### config.mk
export PLATFORM = ihp-sg13g2
export DESIGN_NAME = avalon_st_fifo_rl
export DESIGN_NICKNAME = d
export VERILOG_FILES = /design/src/rtl/avalon_st_fifo_rl.sv
export SDC_FILE = /design/constraint.sdc
export NUM_CORES = 1
export LEC_CHECK = 0
export ABC_AREA = 1
export ABC_CLOCK_PERIOD_IN_PS = 2000
export BUFFER_PORTS_ARGS = -buffer_cell sg13g2_buf_4
export CORE_UTILIZATION = 46
export CTS_CLUSTER_DIAMETER = 60
export DETAILED_ROUTE_END_ITERATION = 8
export GPL_TIMING_DRIVEN = 0
export PLACE_DENSITY = 0.74
export REMOVE_ABC_BUFFERS = 1
export SLEW_MARGIN = 5
export SYNTH_ARGS = -nofsm -noshare
export SYNTH_HDL_FRONTEND = slang
export SYNTH_SLANG_ARGS = --single-unit
### constraint.sdc
create_clock -name clk_i -period 2 [get_ports clk_i]
set_input_delay 0.1 -clock clk_i [delete_from_list [all_inputs] [get_ports clk_i]]
set_output_delay 0.1 -clock clk_i [all_outputs]
set_load 0.01 [all_outputs]
### src/rtl/avalon_st_fifo_rl.sv
// Packet-aware Avalon-ST FIFO with a configurable ready latency on sink and source.
// Stores {sop, eop, empty, data} per beat; reports fill level, thresholds and a sticky overflow flag.
module avalon_st_fifo_rl #(
    parameter int DATABITS_PER_SYMBOL = 8,
    parameter int SYMBOLS_PER_BEAT    = 4,
    parameter int EMPTY_W             = 2,
    parameter int DEPTH_LOG2          = 4,
    parameter int READY_LATENCY       = 2,
    parameter int ALMOST_FULL         = 12,
    parameter int ALMOST_EMPTY        = 2
) (
    input  logic                                          clk_i,
    input  logic                                          rst_i,
    input  logic                                          flush_i,
    input  logic [DATABITS_PER_SYMBOL*SYMBOLS_PER_BEAT-1:0] snk_data_i,
    input  logic                                          snk_valid_i,
    input  logic                                          snk_sop_i,
    input  logic                                          snk_eop_i,
    input  logic [EMPTY_W-1:0]                            snk_empty_i,
    output logic                                          snk_ready_o,
    output logic [DATABITS_PER_SYMBOL*SYMBOLS_PER_BEAT-1:0] src_data_o,
    output logic                                          src_valid_o,
    output logic                                          src_sop_o,
    output logic                                          src_eop_o,
    output logic [EMPTY_W-1:0]                            src_empty_o,
    input  logic                                          src_ready_i,
    output logic [DEPTH_LOG2:0]                           usedw_o,
    output logic                                          almost_full_o,
    output logic                                          almost_empty_o,
    output logic                                          overflow_o
);

    localparam int DATA_W = DATABITS_PER_SYMBOL * SYMBOLS_PER_BEAT;
    localparam int DEPTH  = 1 << DEPTH_LOG2;
    localparam int PW     = DEPTH_LOG2 + 1;
    localparam int WORD_W = DATA_W + EMPTY_W + 2;
    localparam int SRW    = (READY_LATENCY == 0) ? 1 : READY_LATENCY;

    logic [WORD_W-1:0] mem_q [DEPTH];
    logic [WORD_W-1:0] mem_d [DEPTH];
    logic [PW-1:0]     wr_ptr_q, wr_ptr_d;
    logic [PW-1:0]     rd_ptr_q, rd_ptr_d;
    logic              snk_ready_q, snk_ready_d;
    logic [SRW-1:0]    snk_sr_q, snk_sr_d;
    logic [SRW-1:0]    src_sr_q, src_sr_d;
    logic              overflow_q, overflow_d;

    logic              snk_grant;
    logic              src_grant;
    logic              fifo_empty;
    logic              wr_en;
    logic              rd_en;
    logic              src_valid;
    logic [PW-1:0]     usedw_next;
    logic [PW:0]       committed;

    // Handshake: a sink beat transfers when snk_valid_i is high in a cycle whose grant is
    // snk_ready_o from READY_LATENCY cycles earlier; a source beat transfers in every cycle
    // src_valid_o is high (RL>0), or when src_valid_o && src_ready_i (RL=0).
    always_comb begin
        snk_grant  = (READY_LATENCY == 0) ? snk_ready_q : snk_sr_q[SRW-1];
        src_grant  = (READY_LATENCY == 0) ? src_ready_i : src_sr_q[SRW-1];
        fifo_empty = (wr_ptr_q == rd_ptr_q);
        if (READY_LATENCY == 0) begin
            src_valid = !fifo_empty && !flush_i;
            rd_en     = src_valid && src_ready_i;
        end else begin
            src_valid = src_grant && !fifo_empty && !flush_i;
            rd_en     = src_valid;
        end
        wr_en = snk_valid_i && snk_grant && !flush_i;

        wr_ptr_d = wr_ptr_q + PW'(wr_en);
        rd_ptr_d = rd_ptr_q + PW'(rd_en);
        mem_d    = mem_q;
        if (wr_en) begin
            mem_d[wr_ptr_q[DEPTH_LOG2-1:0]] = {snk_sop_i, snk_eop_i, snk_empty_i, snk_data_i};
        end

        if (READY_LATENCY == 0) begin
            snk_sr_d = '0;
            src_sr_d = '0;
        end else begin
            snk_sr_d = (snk_sr_q << 1) | SRW'(snk_ready_q);
            src_sr_d = (src_sr_q << 1) | SRW'(src_ready_i);
        end

        // Reserve a slot for every grant still travelling through the delay line.
        usedw_next = wr_ptr_d - rd_ptr_d;
        committed  = {1'b0, usedw_next};
        for (int i = 0; i < READY_LATENCY; i++) begin
            committed = committed + {{PW{1'b0}}, snk_sr_d[i]};
        end
        snk_ready_d = (committed < (PW+1)'(DEPTH));
        overflow_d  = overflow_q || (snk_valid_i && !snk_grant);

        if (flush_i) begin
            wr_ptr_d    = '0;
            rd_ptr_d    = '0;
            snk_sr_d    = '0;
            src_sr_d    = '0;
            snk_ready_d = 1'b0;
            overflow_d  = 1'b0;
        end
    end

    always_ff @(posedge clk_i or negedge rst_i) begin
        if (!rst_i) begin
            wr_ptr_q    <= '0;
            rd_ptr_q    <= '0;
            snk_ready_q <= 1'b0;
            snk_sr_q    <= '0;
            src_sr_q    <= '0;
            overflow_q  <= 1'b0;
            for (int i = 0; i < DEPTH; i++) begin
                mem_q[i] <= '0;
            end
        end else begin
            wr_ptr_q    <= wr_ptr_d;
            rd_ptr_q    <= rd_ptr_d;
            snk_ready_q <= snk_ready_d;
            snk_sr_q    <= snk_sr_d;
            src_sr_q    <= src_sr_d;
            overflow_q  <= overflow_d;
            mem_q       <= mem_d;
        end
    end

    assign snk_ready_o = snk_ready_q && !flush_i;
    assign src_valid_o = src_valid;
    assign {src_sop_o, src_eop_o, src_empty_o, src_data_o} = mem_q[rd_ptr_q[DEPTH_LOG2-1:0]];
    assign usedw_o        = wr_ptr_q - rd_ptr_q;
    assign almost_full_o  = (usedw_o >= PW'(ALMOST_FULL));
    assign almost_empty_o = (usedw_o <= PW'(ALMOST_EMPTY));
    assign overflow_o     = overflow_q;

endmodule

### ihp-sg13g2_excerpts/config.mk
# Excerpt of ihp-sg13g2/config.mk
# A value set with ?= is a default, which the design's own settings replace.
export DONT_USE_CELLS += \
sg13g2_lgcp_1 \
sg13g2_sighold \
sg13g2_slgcp_1 \
sg13g2_dfrbp_2
export CORE_MARGIN ?= 17.5
export PLACE_DENSITY ?= 0.65
export MIN_ROUTING_LAYER    ?= Metal2
export MAX_ROUTING_LAYER    ?= Metal5
### ihp-sg13g2_excerpts/tech.lef
# Excerpt of ihp-sg13g2/lef/sg13g2_tech.lef
LAYER Metal1
  TYPE ROUTING ;
  DIRECTION HORIZONTAL ;
  PITCH 0.42 ;
  WIDTH 0.16 ;
END Metal1
LAYER Metal2
  TYPE ROUTING ;
  DIRECTION VERTICAL ;
  PITCH 0.48 ;
  WIDTH 0.20 ;
END Metal2
LAYER Metal3
  TYPE ROUTING ;
  DIRECTION HORIZONTAL ;
  PITCH 0.42 ;
  WIDTH 0.20 ;
END Metal3
LAYER Metal4
  TYPE ROUTING ;
  DIRECTION VERTICAL ;
  PITCH 0.48 ;
  WIDTH 0.20 ;
END Metal4
LAYER Metal5
  TYPE ROUTING ;
  DIRECTION HORIZONTAL ;
  PITCH 0.42 ;
  WIDTH 0.20 ;
END Metal5
# Excerpt of ihp-sg13g2/lef/sg13g2_stdcell.lef
SITE CoreSite
  CLASS CORE ;
  SIZE 0.48 BY 3.78 ;
END CoreSite
### ihp-sg13g2_excerpts/setRC.tcl
# Excerpt of ihp-sg13g2/setRC.tcl
# kohm/um and pF/um, for estimates until the routed wires are extracted.
set_layer_rc -layer Metal2 -resistance 2.53519E-03 -capacitance 1.69121E-04
set_layer_rc -layer Metal3 -resistance 1.54329E-03 -capacitance 1.82832E-04
set_layer_rc -layer Metal4 -resistance 6.31424E-04 -capacitance 1.66454E-04
set_layer_rc -layer Metal5 -resistance 6.84051E-04 -capacitance 8.57431E-05
set_wire_rc -signal -resistance 2.07259E-03 -capacitance 1.73072E-04
set_wire_rc -clock -resistance 2.48603E-03 -capacitance 1.44812E-04
### ihp-sg13g2_excerpts/cells.lib
/* An excerpt, not the whole library; the values are those that the flow read. Cells: for some kinds
   of gate, the type with the most instances after synthesis of the first run. It also covers part
   of the worst setup path after synthesis of the first run. Some of that path's arcs have their
   delay table, with only the index points near the path's slews and loads. Where several tables fit
   an arc's edges, the slowest sets its delay; tables that set no delay on this path are left out.
   Other cells, attributes and tables are omitted. */
/* ihp-sg13g2/lib/sg13g2_stdcell_typ_1p20V_25C.lib */
library (sg13g2_stdcell_typ_1p20V_25C) {
  delay_model : table_lookup;
  capacitive_load_unit (1,pf);
  leakage_power_unit : "1pW";
  time_unit : "1ns";
  voltage_unit : "1V";
  input_threshold_pct_fall : 50;
  input_threshold_pct_rise : 50;
  nom_temperature : 25;
  nom_voltage : 1.2;
  output_threshold_pct_fall : 50;
  output_threshold_pct_rise : 50;
  slew_lower_threshold_pct_fall : 20;
  slew_lower_threshold_pct_rise : 20;
  slew_upper_threshold_pct_fall : 80;
  slew_upper_threshold_pct_rise : 80;
  operating_conditions (sg13g2_stdcell_typ_1p20V_25C) {
    process : 1;
    temperature : 25;
    voltage : 1.2;
  }
  lu_table_template (TIMING_DELAY_7x7ds1) {
    variable_1 : input_net_transition;
    variable_2 : total_output_net_capacitance;
  }
  cell (sg13g2_a21oi_1) {
    area : 9.072;
    cell_leakage_power : 114.477;
    pin (Y) {
      direction : "output";
      function : "!((A1*A2)+B1)";
    }
    pin (A1) {
      direction : "input";
      capacitance : 0.00301392;
    }
    pin (A2) {
      direction : "input";
      capacitance : 0.00304949;
    }
    pin (B1) {
      direction : "input";
      capacitance : 0.00287829;
    }
  }
  cell (sg13g2_buf_1) {
    area : 7.2576;
    cell_leakage_power : 110.317;
    pin (X) {
      direction : "output";
      function : "A";
    }
    pin (A) {
      direction : "input";
      capacitance : 0.00226339;
    }
  }
  cell (sg13g2_buf_2) {
    area : 9.072;
    pin (X) {
      direction : "output";
      function : "A";
      timing () {
        related_pin : "A";
        timing_sense : positive_unate;
        timing_type : combinational;
        cell_fall (TIMING_DELAY_7x7ds1) {
          index_1 ("0.0186, 0.0966");
          index_2 ("0.001, 0.0468");
          values ( \
            "0.0610477, 0.122568", \
            "0.0973287, 0.160149" \
          );
        }
      }
    }
    pin (A) {
      direction : "input";
      capacitance : 0.00261926;
    }
  }
  cell (sg13g2_dfrbpq_1) {
    area : 48.9888;
    cell_leakage_power : 510.516;
    pin (Q) {
      direction : "output";
      function : "IQ";
      timing () {
        related_pin : "CLK";
        timing_sense : non_unate;
        timing_type : rising_edge;
        cell_rise (TIMING_DELAY_7x7ds1) {
          index_1 ("0.0186, 0.0966");
          index_2 ("0.001, 0.0234");
          values ( \
            "0.156312, 0.221556", \
            "0.193883, 0.259702" \
          );
        }
      }
    }
    pin (CLK) {
      direction : "input";
      capacitance : 0.00276968;
    }
    pin (D) {
      direction : "input";
      capacitance : 0.00141962;
    }
    pin (RESET_B) {
      direction : "input";
      capacitance : 0.00508666;
    }
    ff (IQ,IQN) {
      clear : "RESET_B'";
      clocked_on : "CLK";
      next_state : "D";
    }
  }
  cell (sg13g2_nand2_1) {
    area : 7.2576;
    cell_leakage_power : 81.2456;
    pin (Y) {
      direction : "output";
      function : "!(A*B)";
    }
    pin (A) {
      direction : "input";
      capacitance : 0.00288593;
    }
    pin (B) {
      direction : "input";
      capacitance : 0.00297812;
    }
  }
  cell (sg13g2_nand3_1) {
    area : 9.072;
    pin (Y) {
      direction : "output";
      function : "!(A*B*C)";
      timing () {
        related_pin : "A";
        timing_sense : negative_unate;
        timing_type : combinational;
        cell_fall (TIMING_DELAY_7x7ds1) {
          index_1 ("0.0186, 0.0966");
          index_2 ("0.001, 0.0234");
          values ( \
            "0.0439296, 0.180243", \
            "0.0694206, 0.217081" \
          );
        }
      }
    }
    pin (A) {
      direction : "input";
      capacitance : 0.00287977;
    }
    pin (B) {
      direction : "input";
      capacitance : 0.00300949;
    }
    pin (C) {
      direction : "input";
      capacitance : 0.00297917;
    }
  }
  cell (sg13g2_nor2_1) {
    area : 7.2576;
    pin (Y) {
      direction : "output";
      function : "!(A+B)";
      timing () {
        related_pin : "A";
        timing_sense : negative_unate;
        timing_type : combinational;
        cell_fall (TIMING_DELAY_7x7ds1) {
          index_1 ("0.0966, 0.174, 0.3294");
          index_2 ("0.001, 0.0234");
          values ( \
            "0.0514367, 0.123247", \
            "0.0665129, 0.158645", \
            "0.0866908, 0.21205" \
          );
        }
      }
    }
    pin (A) {
      direction : "input";
      capacitance : 0.00304068;
    }
    pin (B) {
      direction : "input";
      capacitance : 0.00291906;
    }
  }
  cell (sg13g2_o21ai_1) {
    area : 9.072;
    cell_leakage_power : 126.64;
    pin (Y) {
      direction : "output";
      function : "!((A1+A2)*B1)";
    }
    pin (A1) {
      direction : "input";
      capacitance : 0.00337155;
    }
    pin (A2) {
      direction : "input";
      capacitance : 0.0033406;
    }
    pin (B1) {
      direction : "input";
      capacitance : 0.00320963;
    }
  }
  cell (sg13g2_xnor2_1) {
    area : 14.5152;
    pin (Y) {
      direction : "output";
      function : "!(A^B)";
      timing () {
        related_pin : "B";
        timing_sense : positive_unate;
        timing_type : combinational;
        when : "A";
        cell_rise (TIMING_DELAY_7x7ds1) {
          index_1 ("0.0186, 0.0966, 0.174");
          index_2 ("0.001, 0.0234");
          values ( \
            "0.0680719, 0.134896", \
            "0.100331, 0.168662", \
            "0.121679, 0.190904" \
          );
        }
      }
    }
    pin (A) {
      direction : "input";
      capacitance : 0.00562179;
    }
    pin (B) {
      direction : "input";
      capacitance : 0.00508831;
    }
  }
  cell (sg13g2_xor2_1) {
    area : 14.5152;
    pin (X) {
      direction : "output";
      function : "(A^B)";
      timing () {
        related_pin : "B";
        timing_sense : positive_unate;
        timing_type : combinational;
        when : "!A";
        cell_rise (TIMING_DELAY_7x7ds1) {
          index_1 ("0.0186, 0.0966");
          index_2 ("0.001, 0.0234, 0.039");
          values ( \
            "0.0748588, 0.203347, 0.292217", \
            "0.106176, 0.236836, 0.326459" \
          );
        }
      }
    }
    pin (A) {
      direction : "input";
      capacitance : 0.00574527;
    }
    pin (B) {
      direction : "input";
      capacitance : 0.00513561;
    }
  }
}
# == Word level (Yosys, flattened, before mapping) ==
# Index checks and enable logic that the tools add are counted.
# Widths: inputs -> output; s select.
# op_classes
addsub,6
order_cmp,6
n_eq_ne,1
n_mux,12
bitwise_logic,4
n_reduce_logical,11
# op_table
operator,n
$bwmux 576,1
$bmux 36 s4,1
$demux 36 s4,1
$mux 36,3
$add 5x1->5,2
$ge 5x5->1 const B,2
$mux 5,2
$not 4->5,2
$sub 5x5->5,2
$logic_and 1x1->1,7
$add 5x1->6,1
$add 6x1->6,1
$lt 6x5->1 const B,1
$eq 5x5->1,1
$ge 5x4->1 const B,1
$le 5x2->1 const B,1
$lt 5x1->1 const B,1
$mux 2,2
$or 2x1->2,2
$logic_not 1->1,3
$mux 1,2
$logic_or 1x1->1,1
# totals
ff_bits,592
in_bits,41
word_cells,62

# == Logic depth before layout (Yosys ltp) ==
# Gate-level depths: netlist of the first run.
# depth
depth_word,10
mapped_depth,19
ltp_nobuf,15

# == Worst setup path after synthesis of the first run ==
# No wires, ideal clock.
# synth_timing
path_kind,register -> register
from,reg rd_ptr_q[0]
to,reg snk_ready_q
setup_time_ns,0.118
arrival_ns,1.271
required_ns,1.882
slack_ns,0.611
stages_incl_launch_ff,15
n_path_buf,2
synth_period_minus_slack_ns,1.389
path_cell_list,dfrbpq_1 -> buf_4 -> xor2_1 -> nor2_1 -> nor2b_1 -> nor3_2 -> nand3_1 -> buf_2 -> nand2_2 -> xnor2_1 -> nand2_1 -> nand2_1 -> nand3_1 -> nand2_1 -> nor2b_2
# synth_via
elab_chain_len,10
# synth_lines
element,line,text
from (decl),42,"logic [PW-1:0] rd_ptr_q, rd_ptr_d;"
from (signal assigned),120,rd_ptr_q <= rd_ptr_d;
$eq 5x5->1,63,fifo_empty = (wr_ptr_q == rd_ptr_q);
$logic_not 1->1,68,src_valid = src_grant && !fifo_empty && !flush_i;
$logic_and 1x1->1 (2 in series),68,
$add 5x1->5 *,74,rd_ptr_d = rd_ptr_q + PW'(rd_en);
$sub 5x5->5 *,89,usedw_next = wr_ptr_d - rd_ptr_d;
$add 5x1->6 *,92,"committed = committed + {{PW{1'b0}}, snk_sr_d[i]};"
$add 6x1->6 *,92,
$lt 6x5->1 *,94,snk_ready_d = (committed < (PW+1)'(DEPTH));
$mux 1 *,97,if (flush_i) begin
net snk_ready_d,43,"logic snk_ready_q, snk_ready_d;"
to (signal assigned),121,snk_ready_q <= snk_ready_d;
to (decl),43,
# The timed path passes the listed nets; every way through them passes the cells marked *.
# A chain may end at the register's enable or synchronous reset.

# == Final worst setup path of the first run ==
# layout_timing
from,in snk_valid_i
to,reg mem_q[242] (netlist bit)
# layout_via
elab_chain_len,2
# layout_lines
element,line,text
from (decl),16,"input logic snk_valid_i,"
$logic_and 1x1->1 (2 in series),71,wr_en = snk_valid_i && snk_grant && !flush_i;
to (signal assigned),125,mem_q <= mem_d;
to (decl),39,logic [WORD_W-1:0] mem_q [DEPTH];
# No other way between the ends.

# == The excerpt's cells in the synthesized netlist of the first run ==
# synth_cell_usage
lib_cell,n,area_um2
o21ai_1,825,7484.4
nand2_1,764,5544.8
dfrbpq_1,592,29001.4
buf_1,283,2053.9
a21oi_1,223,2023.1
nand3_1,220,1995.8
nor2_1,53,384.7
xnor2_1,11,159.7
buf_2,7,63.5
xor2_1,4,58.1
other types (20),328,2410.1
all cells,3310,51179.3

# == Slew, load and delay along the worst setup path after synthesis of the first run ==
# No wires, ideal clock.
# synth_path_start
path_kind,register -> register
launch_clock_arrival_ns,0.0000
# synth_arcs
lib_cell,arc,edges,input_slew_ns,output_load_pF,arc_delay_ns,out_arrival_ns
dfrbpq_1,CLK -> Q,rise -> rise,0.0000,0.0039,0.1557,0.1557
buf_4,A -> X,rise -> rise,0.0281,0.0235,0.0944,0.2500
xor2_1,B -> X,rise -> rise,0.0409,0.0156,0.1680,0.4180
nor2_1,A -> Y,rise -> fall,0.1561,0.0077,0.0892,0.5072
nor2b_1,B_N -> Y,fall -> fall,0.0601,0.0054,0.0874,0.5946
nor3_2,C -> Y,fall -> rise,0.0319,0.0058,0.0722,0.6668
nand3_1,A -> Y,rise -> fall,0.0758,0.0026,0.0728,0.7396
buf_2,A -> X,fall -> fall,0.0573,0.0138,0.0965,0.8361
nand2_2,A -> Y,fall -> rise,0.0354,0.0138,0.0444,0.8805
xnor2_1,B -> Y,rise -> rise,0.0462,0.0031,0.0858,0.9662
nand2_1,B -> Y,rise -> fall,0.0617,0.0083,0.0813,1.0476
nand2_1,A -> Y,fall -> rise,0.0624,0.0029,0.0410,1.0886
nand3_1,A -> Y,rise -> fall,0.0313,0.0028,0.0594,1.1480
nand2_1,A -> Y,fall -> rise,0.0515,0.0027,0.0372,1.1852
nor2b_2,B_N -> Y,rise -> rise,0.0316,0.0014,0.0861,1.2713
# synth_capture
arrival_ns,1.2713
required_ns,1.8821
slack_ns,0.6108

==> results of run 1 <==
==> worst reg2reg max path, stage by stage, from the launching register on <==
cell and delay [ns]:
dfrbpq_1 0.18, nand3_1 0.17, buf_1 0.12, nor2b_2 0.10, buf_1 0.11, nand3_1 0.11
buf_1 0.21, buf_1 0.25, buf_1 0.26, buf_1 0.22, o21ai_1 0.14
==> power by group <==
part	internal (W)	switching [W]	total (W)
Combinational	0.000447	0.000678	0.00113
Sequential	0.0163	0.0000726	0.0164
Clock	0.00719	0.00365	0.0108
==> final timing paths <==
kind | start | end | slack [ns] | depth (start not counted)
worst max-delay path | snk_valid_i | mem_q[242]$_DFFE_PN0P_ | -0.05 | 12
worst min-delay path | flush_i | wr_ptr_q[0]$_DFF_PN0_ | 0.13 | 3
worst max register to register | snk_sr_q[1]$_DFF_PN0_ | mem_q[242]$_DFFE_PN0P_ | -0.01 | 10
worst min register to register | src_sr_q[0]$_DFF_PN0_ | src_sr_q[1]$_DFF_PN0_ | 0.26 | 1
max in group asynchronous | rst_i | mem_q[228]$_DFFE_PN0P_ | 0.54 | 7
min in group asynchronous | rst_i | mem_q[71]$_DFFE_PN0P_ | 0.57 | 4
==> sequential cells by signal (all words and copies together), names as in the netlist <==
name and count:
rd_ptr_q 5, mem_q 576, src_sr_q 2, snk_sr_q 2, snk_ready_q 1, wr_ptr_q 5, overflow_o 1
==> stage by stage <==
step           setup TNS (ns)  power [W]  utilization
2_1_floorplan         -465.81     0.0169            -
3_3_place_gp         -2922.62     0.0177        0.457
3_5_place_dp           -95.89     0.0176        0.494
4_1_cts                -0.130     0.0283        0.545
5_1_grt                -0.695     0.0288        0.554
6_report               -0.135     0.0283        0.554
==> metal layers <==
metal | GRT usage | wire (um) | vias to the layer above
Metal1 | - | - | 12476
Metal2 | 0.289 | 61400 | 12632
Metal3 | 0.187 | 56500 | 1410
Metal4 | 0.00736 | 10400 | 50
Metal5 | 0 | 433 | -
==> cell type report <==
class,count,area share
repair buffers,707,0.119
clock inverters,4,0.000418
flip-flops and latches,592,0.478
multi-input cells,2189,0.307
inverters,227,0.0214
clock buffers,99,0.0739
==> cell usage in the layout, fill, tap and decap left out <==
cell type | netlist | routed
nor2_2 | 1 | 6
nand3_1 | 220 | 220
xnor2_1 | 11 | 11
inv_2 | 2 | 6
and2_1 | 18 | 18
nand4_1 | 2 | 2
dlygate4sd3_1 | 0 | 19
buf_16 | 1 | 114
nor4_2 | 0 | 1
buf_4 | 9 | 118
dfrbpq_1 | 592 | 588
nand2_2 | 11 | 14
xor2_1 | 4 | 4
a21o_1 | 2 | 2
nor2b_2 | 3 | 3
nand2_1 | 764 | 761
a22oi_1 | 34 | 34
buf_8 | 2 | 23
a21oi_1 | 223 | 214
nor2b_1 | 5 | 5
o21ai_1 | 825 | 825
a21oi_2 | 1 | 10
inv_1 | 223 | 219
nor3_2 | 1 | 1
dfrbpq_2 | 0 | 4
buf_2 | 7 | 71
inv_8 | 1 | 3
buf_1 | 283 | 461
nor2_1 | 53 | 48
inv_4 | 1 | 3
nand2b_1 | 9 | 9
nand3b_1 | 1 | 1
==> Yosys cell counts, types with 2 or more instances <==
master	number
nand2_1	764
nand4_1	2
inv_2	2
buf_8	2
inv_1	223
nor2_1	53
a22oi_1	34
a21oi_1	223
buf_4	9
dfrbpq_1	592
nor2b_2	3
and2_1	18
o21ai_1	825
buf_1	283
a21o_1	2
xnor2_1	11
nor2b_1	5
nand2b_1	9
xor2_1	4
nand3_1	220
nand2_2	11
buf_2	7
==> what timing repair did <==
| action | in CTS | in global routing |
|---|---|---|
| resized for setup | 168 | 114 |
| setup endpoints to repair | 73 | 140 |
| setup buffers | 12 | 33 |
| hold buffers | 19 | 0 |
| pin swaps | 13 | 26 |
| endpoints found under the hold margin | 20 | 0 |
==> logic make-up after synthesis <==
group                     after synthesis  share of synthesized area
and+or+nand+nor                      1089                      0.165
AOI/OAI and AO/OA                    1085                      0.194
DFF                                   592                      0.567
buffers and inverters                 529                     0.0703
xor gates and xnor gates               15                    0.00425
==> run metrics, run 1 <==
outcome finished with violations; failing checks max-fanout violations, negative setup slack; number of global-route vias before repair 25.2k; final hold vios 0; largest fanout on the critical path 8; FP Rows 87; DR pass1 iterations 5; Max clock buf depth 3; final WL 129 mm; Worst-Skew Late Latency 0.33 ns; leakage power 3460 nW; area grow syn2layout 18.7%; Vias/cell 6.96; share of layout cells above drive strength 1 0.0987; RSZ-0062 raised after global routing yes; area of the multi-input gates 18700 um^2; Layout Nets 3851; synthesized instance count 3310; Routed Antenna Nets 0; routed length per instance 33.7 um; final instance area 60700 um^2; GRT Resource Usage Total 0.118; max incr delay on CP 0.35 ns; Fill cells 5739; cell taking the most area after synthesis dfrbpq_1; area share of the largest cell type after synthesis 0.567; GRT overflow 0; # port buffers 86; Final Skew 0.00764 ns; worst setup margin -0.0457 ns; CTS tree built; worst hold path class in -> reg; maxcap violations 0; ys flop type dfrbpq_1; nature of the critical path startpoint input pin; most frequent CP cell buf_1; total CTS buffers 93; #FFs+latches synth 592; Final Non-Filler Cells 3818; critical path class in -> reg; Die Ht 369 um; tapcell count 0; ant diodes 0; initial antenna violation count 0; ranking of synthesized cells by area dfrbpq_1 57%, o21ai_1 15%, nand2_1 11%; Peak VDD IR 8.36 mV; DP Cell Count 3655; clk slew on worst S/H paths 0.02 ns; crit-path cells dlygate4sd3_1, buf_4, nand3_1, buf_1, nor2b_2, buf_1, nand3_1, buf_1, buf_1, buf_1, buf_1, o21ai_1; synth unique cells 30; pre-CTS setup slack -0.756 ns; Post-DP Area 54200 um^2; worst rel slew slack 0.830; largest net degree at the start of global routing 17; # setup viols final 5; Worst-Margin Slew 0.427 ns; FF+latch area 29000 um^2; fin crit share 1.02; first-pass GRT wire length 189 mm; Sink Count 592; Buf/Inv on CP 8; Final GP Congestion 0.481; Highest Clock Rate 489 MHz; fin crit period 2.05 ns; Final Max Slew Viols 0; max-fanout violation count 1; # DRC 0; Ports 87; die area 136000 um^2; Avg Synthesized Cell Area 15.5 um^2; Core Area 110000 um^2; final hold slack 0.129 ns; H-tree depth 4; Seq/Total Area, Yosys 0.567; CTS Root Cell buf_16; pwr/cell area 467 nW/um^2; Crit. End Element flip-flop; DIE WIDTH 369 um; detailed placement HPWL 91.1 mm; CP max stage cell dlygate4sd3_1; Syn Std Cell Area 51200 um^2; Starting Density 0.467; CP top delay family buffers and inverters; CP arrival 2.23 ns; WP data required 2.18 ns; via count 26.6k; Synthesis Warnings 1; DR iter-0 viols 2214
No activity file was read; power rests on OpenSTA's default activity.
==> inputs of run 2 (changes only) <==
--- a/config.mk
+++ b/config.mk
@@ -5,7 +5,6 @@
 export SDC_FILE = /design/constraint.sdc
 export NUM_CORES = 1
 export LEC_CHECK = 0
-export ABC_AREA = 1
 export ABC_CLOCK_PERIOD_IN_PS = 2000
 export BUFFER_PORTS_ARGS = -buffer_cell sg13g2_buf_4
 export CORE_UTILIZATION = 46
@@ -14,6 +13,7 @@
 export GPL_TIMING_DRIVEN = 0
 export PLACE_DENSITY = 0.74
 export REMOVE_ABC_BUFFERS = 1
+export SKIP_CTS_REPAIR_TIMING = 1
 export SLEW_MARGIN = 5
 export SYNTH_ARGS = -nofsm -noshare
 export SYNTH_HDL_FRONTEND = slang
==> run 2 against run 1 <==
The flow finishes with violations (max-fanout violations). Sequential share of layout area grew 2.7 points. Cell count shrank 45%. Flip-flop and latch count is the same. Global-route usage shrank 2.0 points. First-iteration DRC count shrank 62%. Clock power is essentially flat. Fmax grew 5.0%.
==> run metrics, run 2 <==
Sink Count 592 (unchanged); RSZ-0062 raised after global routing yes; Avg Synthesized Cell Area 28.9 um^2 (+87%); max reg flops 576 (unchanged); Top reg by flops mem_q; largest fanout on the critical path 8 (unchanged); Final Max Slew Viols 0 (unchanged); Die Ht 364 um (-1.2%); # DRC 0 (unchanged); GRT overflow 0 (unchanged); Post-DP Area 51900 um^2 (-4.3%); area grow syn2layout 15.4%; initial antenna violation count 0 (unchanged); worst rel slew slack 0.831 (+0.00149); Syn Std Cell Area 49800 um^2 (-2.6%); synth unique cells 32 (+6.7%); Highest Clock Rate 513 MHz (+5.0%); ranking of synthesized cells by area dfrbpq_1 58%, mux2_1 21%, mux4_1 14%; # port buffers 86 (unchanged); final WL 101 mm (-21%); start of the worst register-to-register path rd_ptr_q[0]$_DFF_PN0_; H-tree depth 4 (unchanged); tapcell count 0 (unchanged); first-pass GRT wire length 149 mm (-21%); leakage power 3580 nW (+3.3%); fin crit share 0.974 (-0.0486); top-count cell post-synth dfrbpq_1; pwr/cell area 491 nW/um^2 (+5.2%); worst hold start flush_i; DR pass1 iterations 5 (unchanged); final instance area 57500 um^2 (-5.3%); total CTS buffers 92 (-1.1%); Worst-Margin Slew 0.423 ns (-0.00374 ns); ys flop type dfrbpq_1; clk slew on worst S/H paths 0.02 ns (about the same); routed length per instance 48.4 um (+44%); Util after Layout 0.538 (-0.0160); Ports 87 (unchanged); die area 133000 um^2 (-2.4%); fin crit period 1.95 ns (-0.0972 ns); Commonest cells post-synth 592 x dfrbpq_1, 581 x mux2_1, 180 x mux4_1; area share of the largest cell type after synthesis 0.582 (+0.0151); Crit. End Element flip-flop; number of global-route vias before repair 17.8k (-29%); Layout Nets 2129 (-45%); Routed Antenna Nets 0 (unchanged); Reg2Reg Depth 16 (+6); detailed placement HPWL 72.5 mm (-20%); final hold vios 0 (unchanged); CTS Root Cell buf_16; most frequent cells in the layout 587 x dfrbpq_1, 581 x mux2_1, 246 x buf_1; maxcap violations 0 (unchanged); Starting Density 0.466 (-0.000835); synthesized instance count 1726 (-48%); worst hold path class in -> reg; #FFs+latches synth 592 (unchanged); WP data required 2.20 ns (+0.02 ns); via count 16.2k (-39%); max incr delay on CP 0.35 ns (about the same); Worst-Skew Late Latency 0.32 ns (about the same); CTS tree built; biggest regs mem_q x576, rd_ptr_q x5, wr_ptr_q x5; Worst R2R End snk_ready_q$_DFF_PN0_; Max clock buf depth 3 (unchanged); Synthesis Warnings 1 (unchanged); Final GP Congestion 0.459 (-4.8%); Hold Path End snk_sr_q[1]$_DFF_PN0_; Core Area 107000 um^2 (-2.4%); ant diodes 0 (unchanged); cell taking the most area after synthesis dfrbpq_1; nature of the critical path startpoint input pin; most frequent CP cell buf_2; CP max stage cell dlygate4sd3_1; max-fanout violation count 1 (unchanged); Peak VDD IR 4.30 mV (-49%); critical path class in -> reg; Seq/Total Area, Yosys 0.582 (+0.0151); Vias/cell 7.73 (+11%); DR iter-0 viols 846 (-62%); Final Skew 0.00419 ns (-0.00345 ns); FP Rows 86 (-1.1%); largest net degree at the start of global routing 17 (unchanged); GRT Resource Usage Total 0.0983 (-0.0200); DIE WIDTH 364 um (-1.2%); share of layout cells above drive strength 1 0.160 (+0.0616); outcome finished with violations; flop2flop setup slack 0.05 ns (+0.06 ns); crit-path cells dlygate4sd3_1, buf_4, nand3b_1, buf_1, buf_2, nand3b_1, nor2_1, buf_2, buf_2, buf_1, mux2_1; failing checks max-fanout violations; commonest non-fill, non-tap cell in the layout dfrbpq_1; WHS Path Cells 3 (unchanged); # setup viols final 0 (-5); CP arrival 2.15 ns (-0.08 ns)
-- run 2: cell types whose count changed in the layout (fill, tap and decap cells not counted), moves of 205 or more --
cell     before  now
o21ai_1     825   14
buf_1       461  246
a21oi_1     214    9
nand2_1     761   12
inv_1       219    4
mux2_1        0  581
nand3_1     220    9
-- run 2: worst max-delay path, delay by kind of cell --
kind / cells / cell delay, ns
simple gates: 3 / 0.38
mux: 1 / 0.21
buf+inv: 7 / 1.46
-- run 2: cell type report --
cell class / instances / area [um^2]
Fill cell: 5055 / 49300
Multi-Input combinational cell: 925 / 19100
Sequential cell: 592 / 29000
Inverter: 6 / 38.1
Clock inverter: 3 / 20.0
Timing Repair Buffer: 471 / 4930
Clock buffer: 98 / 4420
-- run 2: how the worst max path moves through the flow --
stage	from	cells after the start	end
after detailed placement	rd_ptr_q[0]$_DFF_PN0_	14	snk_ready_q$_DFF_PN0_
after CTS	rd_ptr_q[0]$_DFF_PN0_	13	almost_empty_o
after floorplan	rd_ptr_q[2]$_DFF_PN0_	9	snk_ready_q$_DFF_PN0_
final	snk_valid_i	11	mem_q[330]$_DFFE_PN0P_
after global placement	rd_ptr_q[2]$_DFF_PN0_	9	snk_ready_q$_DFF_PN0_
after global routing	rd_ptr_q[0]$_DFF_PN0_	16	snk_ready_q$_DFF_PN0_
-- run 2: where the power goes --
part | total (W) | switching, W | internal [W]
logic | 0.00123 | 0.000561 | 0.000664
registers | 0.0164 | 0.0000718 | 0.0163
clock network | 0.0107 | 0.00357 | 0.00708
-- run 2: logic make-up (layout without fill, tap and decap cells) --
group / after synthesis / after routing / synth area share
mux: 761 / 761 / 0.349
buf+inv: 209 / 578 / 0.0366
simple gates: 105 / 105 / 0.0186
compound gates: 36 / 36 / 0.00724
flops: 592 / 592 / 0.582
xor+xnor: 23 / 23 / 0.00670
-- run 2: layer usage --
metal / share of wire / routed length (um) / track usage
Metal5: 0.00020 / 20 / 0
Metal4: 0.024 / 2390 / 0.00213
Metal3: 0.46 / 46800 / 0.165
Metal2: 0.52 / 52300 / 0.232
-- run 2: stage by stage --
stage               total power, W  cells  setup slack [ns]  hold slack (ns)  setup TNS (ns)
floorplan                   0.0170   1523             -3.64            0.153         -609.34
global placement            0.0178   1609             -5.53            0.257        -3056.60
detailed placement          0.0177   1960            -0.880            0.257         -189.82
CTS                         0.0282   2061             -1.01           -0.126         -150.26
global route                0.0288   2095           -0.0359          0.00678          -0.167
finish                      0.0283   2095            0.0515           0.0302               0
==> inputs of run 3 (changes only) <==
--- a/config.mk
+++ b/config.mk
@@ -5,13 +5,13 @@
 export SDC_FILE = /design/constraint.sdc
 export NUM_CORES = 1
 export LEC_CHECK = 0
-export ABC_CLOCK_PERIOD_IN_PS = 2000
-export BUFFER_PORTS_ARGS = -buffer_cell sg13g2_buf_4
+export ABC_CLOCK_PERIOD_IN_PS = 1650
 export CORE_UTILIZATION = 46
 export CTS_CLUSTER_DIAMETER = 60
 export DETAILED_ROUTE_END_ITERATION = 8
+export DONT_BUFFER_PORTS = 1
 export GPL_TIMING_DRIVEN = 0
-export PLACE_DENSITY = 0.74
+export PLACE_DENSITY = 0.76
 export REMOVE_ABC_BUFFERS = 1
 export SKIP_CTS_REPAIR_TIMING = 1
 export SLEW_MARGIN = 5
==> constraint.sdc (replaced) <==
create_clock -name clk_i -period 1.65 [get_ports clk_i]
set_input_delay 0.0825 -clock clk_i [delete_from_list [all_inputs] [get_ports clk_i]]
set_output_delay 0.0825 -clock clk_i [all_outputs]
set_load 0.01 [all_outputs]
==> run 3 against run 2 <==
The flow finishes with violations (negative hold slack, max-fanout violations, negative setup slack). Wire length shrank 2.1%. Die area is the same. Sequential share of layout area grew 0.49 points. First-iteration DRC count is 33% higher. Largest power group unchanged.
==> run metrics, run 3 (synthesis gave the netlist of run 2 again) <==
final hold slack -0.105 ns (-0.135 ns); Final Skew 0.0198 ns (+0.0156 ns); Worst R2R End snk_ready_q$_DFF_PN0_; GRT Resource Usage Total 0.0931 (-0.00517); Final GP Congestion 0.461 (+0.63%); Layout Nets 1911 (-10%); Worst-Skew Late Latency 0.34 ns (+0.02 ns); Worst-Margin Slew 1.10 ns (+0.677 ns); area of the multi-input gates 19200 um^2 (+0.20%); largest net degree at the start of global routing 593 (+576); via count 15.6k (-3.6%); most frequent cells in the layout 592 x dfrbpq_1, 581 x mux2_1, 180 x mux4_1; pwr/cell area 596 nW/um^2 (+21%); CP arrival 2.21 ns (+0.06 ns); number of global-route vias before repair 16.2k (-8.7%); failing checks negative hold slack, max-fanout violations, negative setup slack; routed length per instance 52.9 um (+9.3%); Starting Density 0.466 (unchanged); total CTS buffers 93 (+1.1%); Final Max Slew Viols 0 (unchanged); Crit. End Element flip-flop; ant diodes 0 (unchanged); tapcell count 0 (unchanged); FF+latch area 29000 um^2 (about the same); # port buffers 0 (-100%); Die Ht 364 um (unchanged); critical path class reg -> reg; DP Cell Count 1690 (-14%); worst rel slew slack 0.561 (-0.270); most frequent CP cell buf_16; final hold vios 67 (+67); H-tree depth 4 (unchanged); DIE WIDTH 364 um (unchanged); commonest non-fill, non-tap cell in the layout dfrbpq_1; largest fanout on the critical path 5 (-3); die area 133000 um^2 (unchanged); flop2flop setup slack -0.36 ns (-0.41 ns); DR pass1 iterations 5 (unchanged); start of the worst register-to-register path rd_ptr_q[0]$_DFF_PN0_; leakage power 3650 nW (+2.1%); Core Area 107000 um^2 (unchanged); Fill cells 4998 (-1.1%); nature of the critical path startpoint flip-flop; CTS tree built; detailed placement HPWL 62.6 mm (-14%); WP data required 1.85 ns (-0.35 ns); clk slew on worst S/H paths 0.03 ns (about the same); biggest regs mem_q x576, rd_ptr_q x5, wr_ptr_q x5; worst setup margin -0.355 ns (-0.407 ns); fin crit period 2.01 ns; # setup viols final 86 (+86); CP max stage cell xor2_1; maxcap violations 0 (unchanged); outcome finished with violations; DR iter-0 viols 1121 (+33%); Max clock buf depth 3 (unchanged); CTS Root Cell buf_16; Reg2Reg Depth 14 (-2); Util after Layout 0.533 (-0.00533); Final Non-Filler Cells 1877 (-10%); Routed Antenna Nets 0 (unchanged); Top reg by flops mem_q; final WL 99.4 mm (-2.1%); FP Rows 86 (unchanged); fin crit share 1.22; max incr delay on CP 0.22 ns (-0.13 ns); max reg flops 576 (unchanged); Vias/cell 8.32 (+7.6%); first-pass GRT wire length 140 mm (-6.2%); Ports 87 (unchanged); worst hold path class in -> async; share of layout cells above drive strength 1 0.161 (+0.000513); Sink Count 592 (unchanged); crit-path cells buf_8, buf_16, buf_16, buf_16, xor2_1, nor3_2, buf_1, a221oi_1, nor2_1, nor4_2, mux2_1, a22oi_1, a21oi_2, nor3_2; pre-CTS setup slack -1.27 ns (-0.394 ns); # DRC 0 (unchanged); Power, Total 0.0339 W (+20%); GRT overflow 0 (unchanged); max-fanout violation count 40 (+39); area grow syn2layout 14.3%; initial antenna violation count 0 (unchanged); RSZ-0062 raised after global routing yes; Peak VDD IR 4.85 mV (+13%); Highest Clock Rate 499 MHz
-- run 3: changes by cell type in the layout (fill, tap and decap cells not counted), moves of 4 or more --
| cell | change |
|---|---|
| buf_1 | -203 |
| buf_16 | +5 |
| buf_2 | -34 |
| buf_4 | -87 |
| buf_8 | +79 |
| dfrbpq_1 | +5 |
| dfrbpq_2 | -5 |
| dlygate4sd3_1 | +21 |
| nor2_1 | -4 |
| nor2_2 | +4 |
-- run 3: worst max path at each step --
stage | slack, ns | cells past startpoint | from | end
after floorplan | -3.99 | 9 | rd_ptr_q[2]$_DFF_PN0_ | snk_ready_q$_DFF_PN0_
after CTS | -1.28 | 13 | rd_ptr_q[3]$_DFF_PN0_ | snk_ready_q$_DFF_PN0_
after global placement | -5.98 | 9 | rd_ptr_q[2]$_DFF_PN0_ | snk_ready_q$_DFF_PN0_
final | -0.36 | 14 | rd_ptr_q[0]$_DFF_PN0_ | snk_ready_q$_DFF_PN0_
after detailed placement | -1.27 | 13 | rd_ptr_q[3]$_DFF_PN0_ | snk_ready_q$_DFF_PN0_
after global routing | -0.47 | 15 | rd_ptr_q[0]$_DFF_PN0_ | snk_ready_q$_DFF_PN0_
-- run 3: through the flow --
step                TNS [ns]  hold WS (ns)  instance area (um^2)
floorplan            -828.02         0.135                 48100
global placement    -2201.48         0.145                 48100
detailed placement   -365.78         0.148                 49300
CTS                  -404.85        -0.240                 53700
global route          -27.34       -0.0149                 57000
finish                 -4.23        -0.105                 57000
-- run 3: power by group --
part	switching (W)	internal, W
Combinational	0.000557	0.000535
Clock	0.00434	0.00863
Sequential	0.0000879	0.0198
-- run 3: area by class of cell --
cell class	count	share of cell area
clock buffers	98	0.0780
clock inverters	4	0.000573
inverters	6	0.000669
multi-input cells	925	0.336
flip-flops and latches	592	0.509
repair buffers	252	0.0754
-- run 3: worst max-delay path: cells and delay by family (launching register included) --
kind | cells | cell delay, ns
simple gates | 4 | 0.48
xor+xnor | 1 | 0.22
buf+inv | 5 | 0.39
flops | 1 | 0.21
mux | 1 | 0.20
compound gates | 3 | 0.36
-- run 3: metal layers --
layer	global-route usage	vias to the layer above	wire, um
Metal3	0.154	360	45100
Metal4	0.00143	2	2500
Metal1	-	7337	-
Metal2	0.223	7915	51700
Metal5	0	-	13
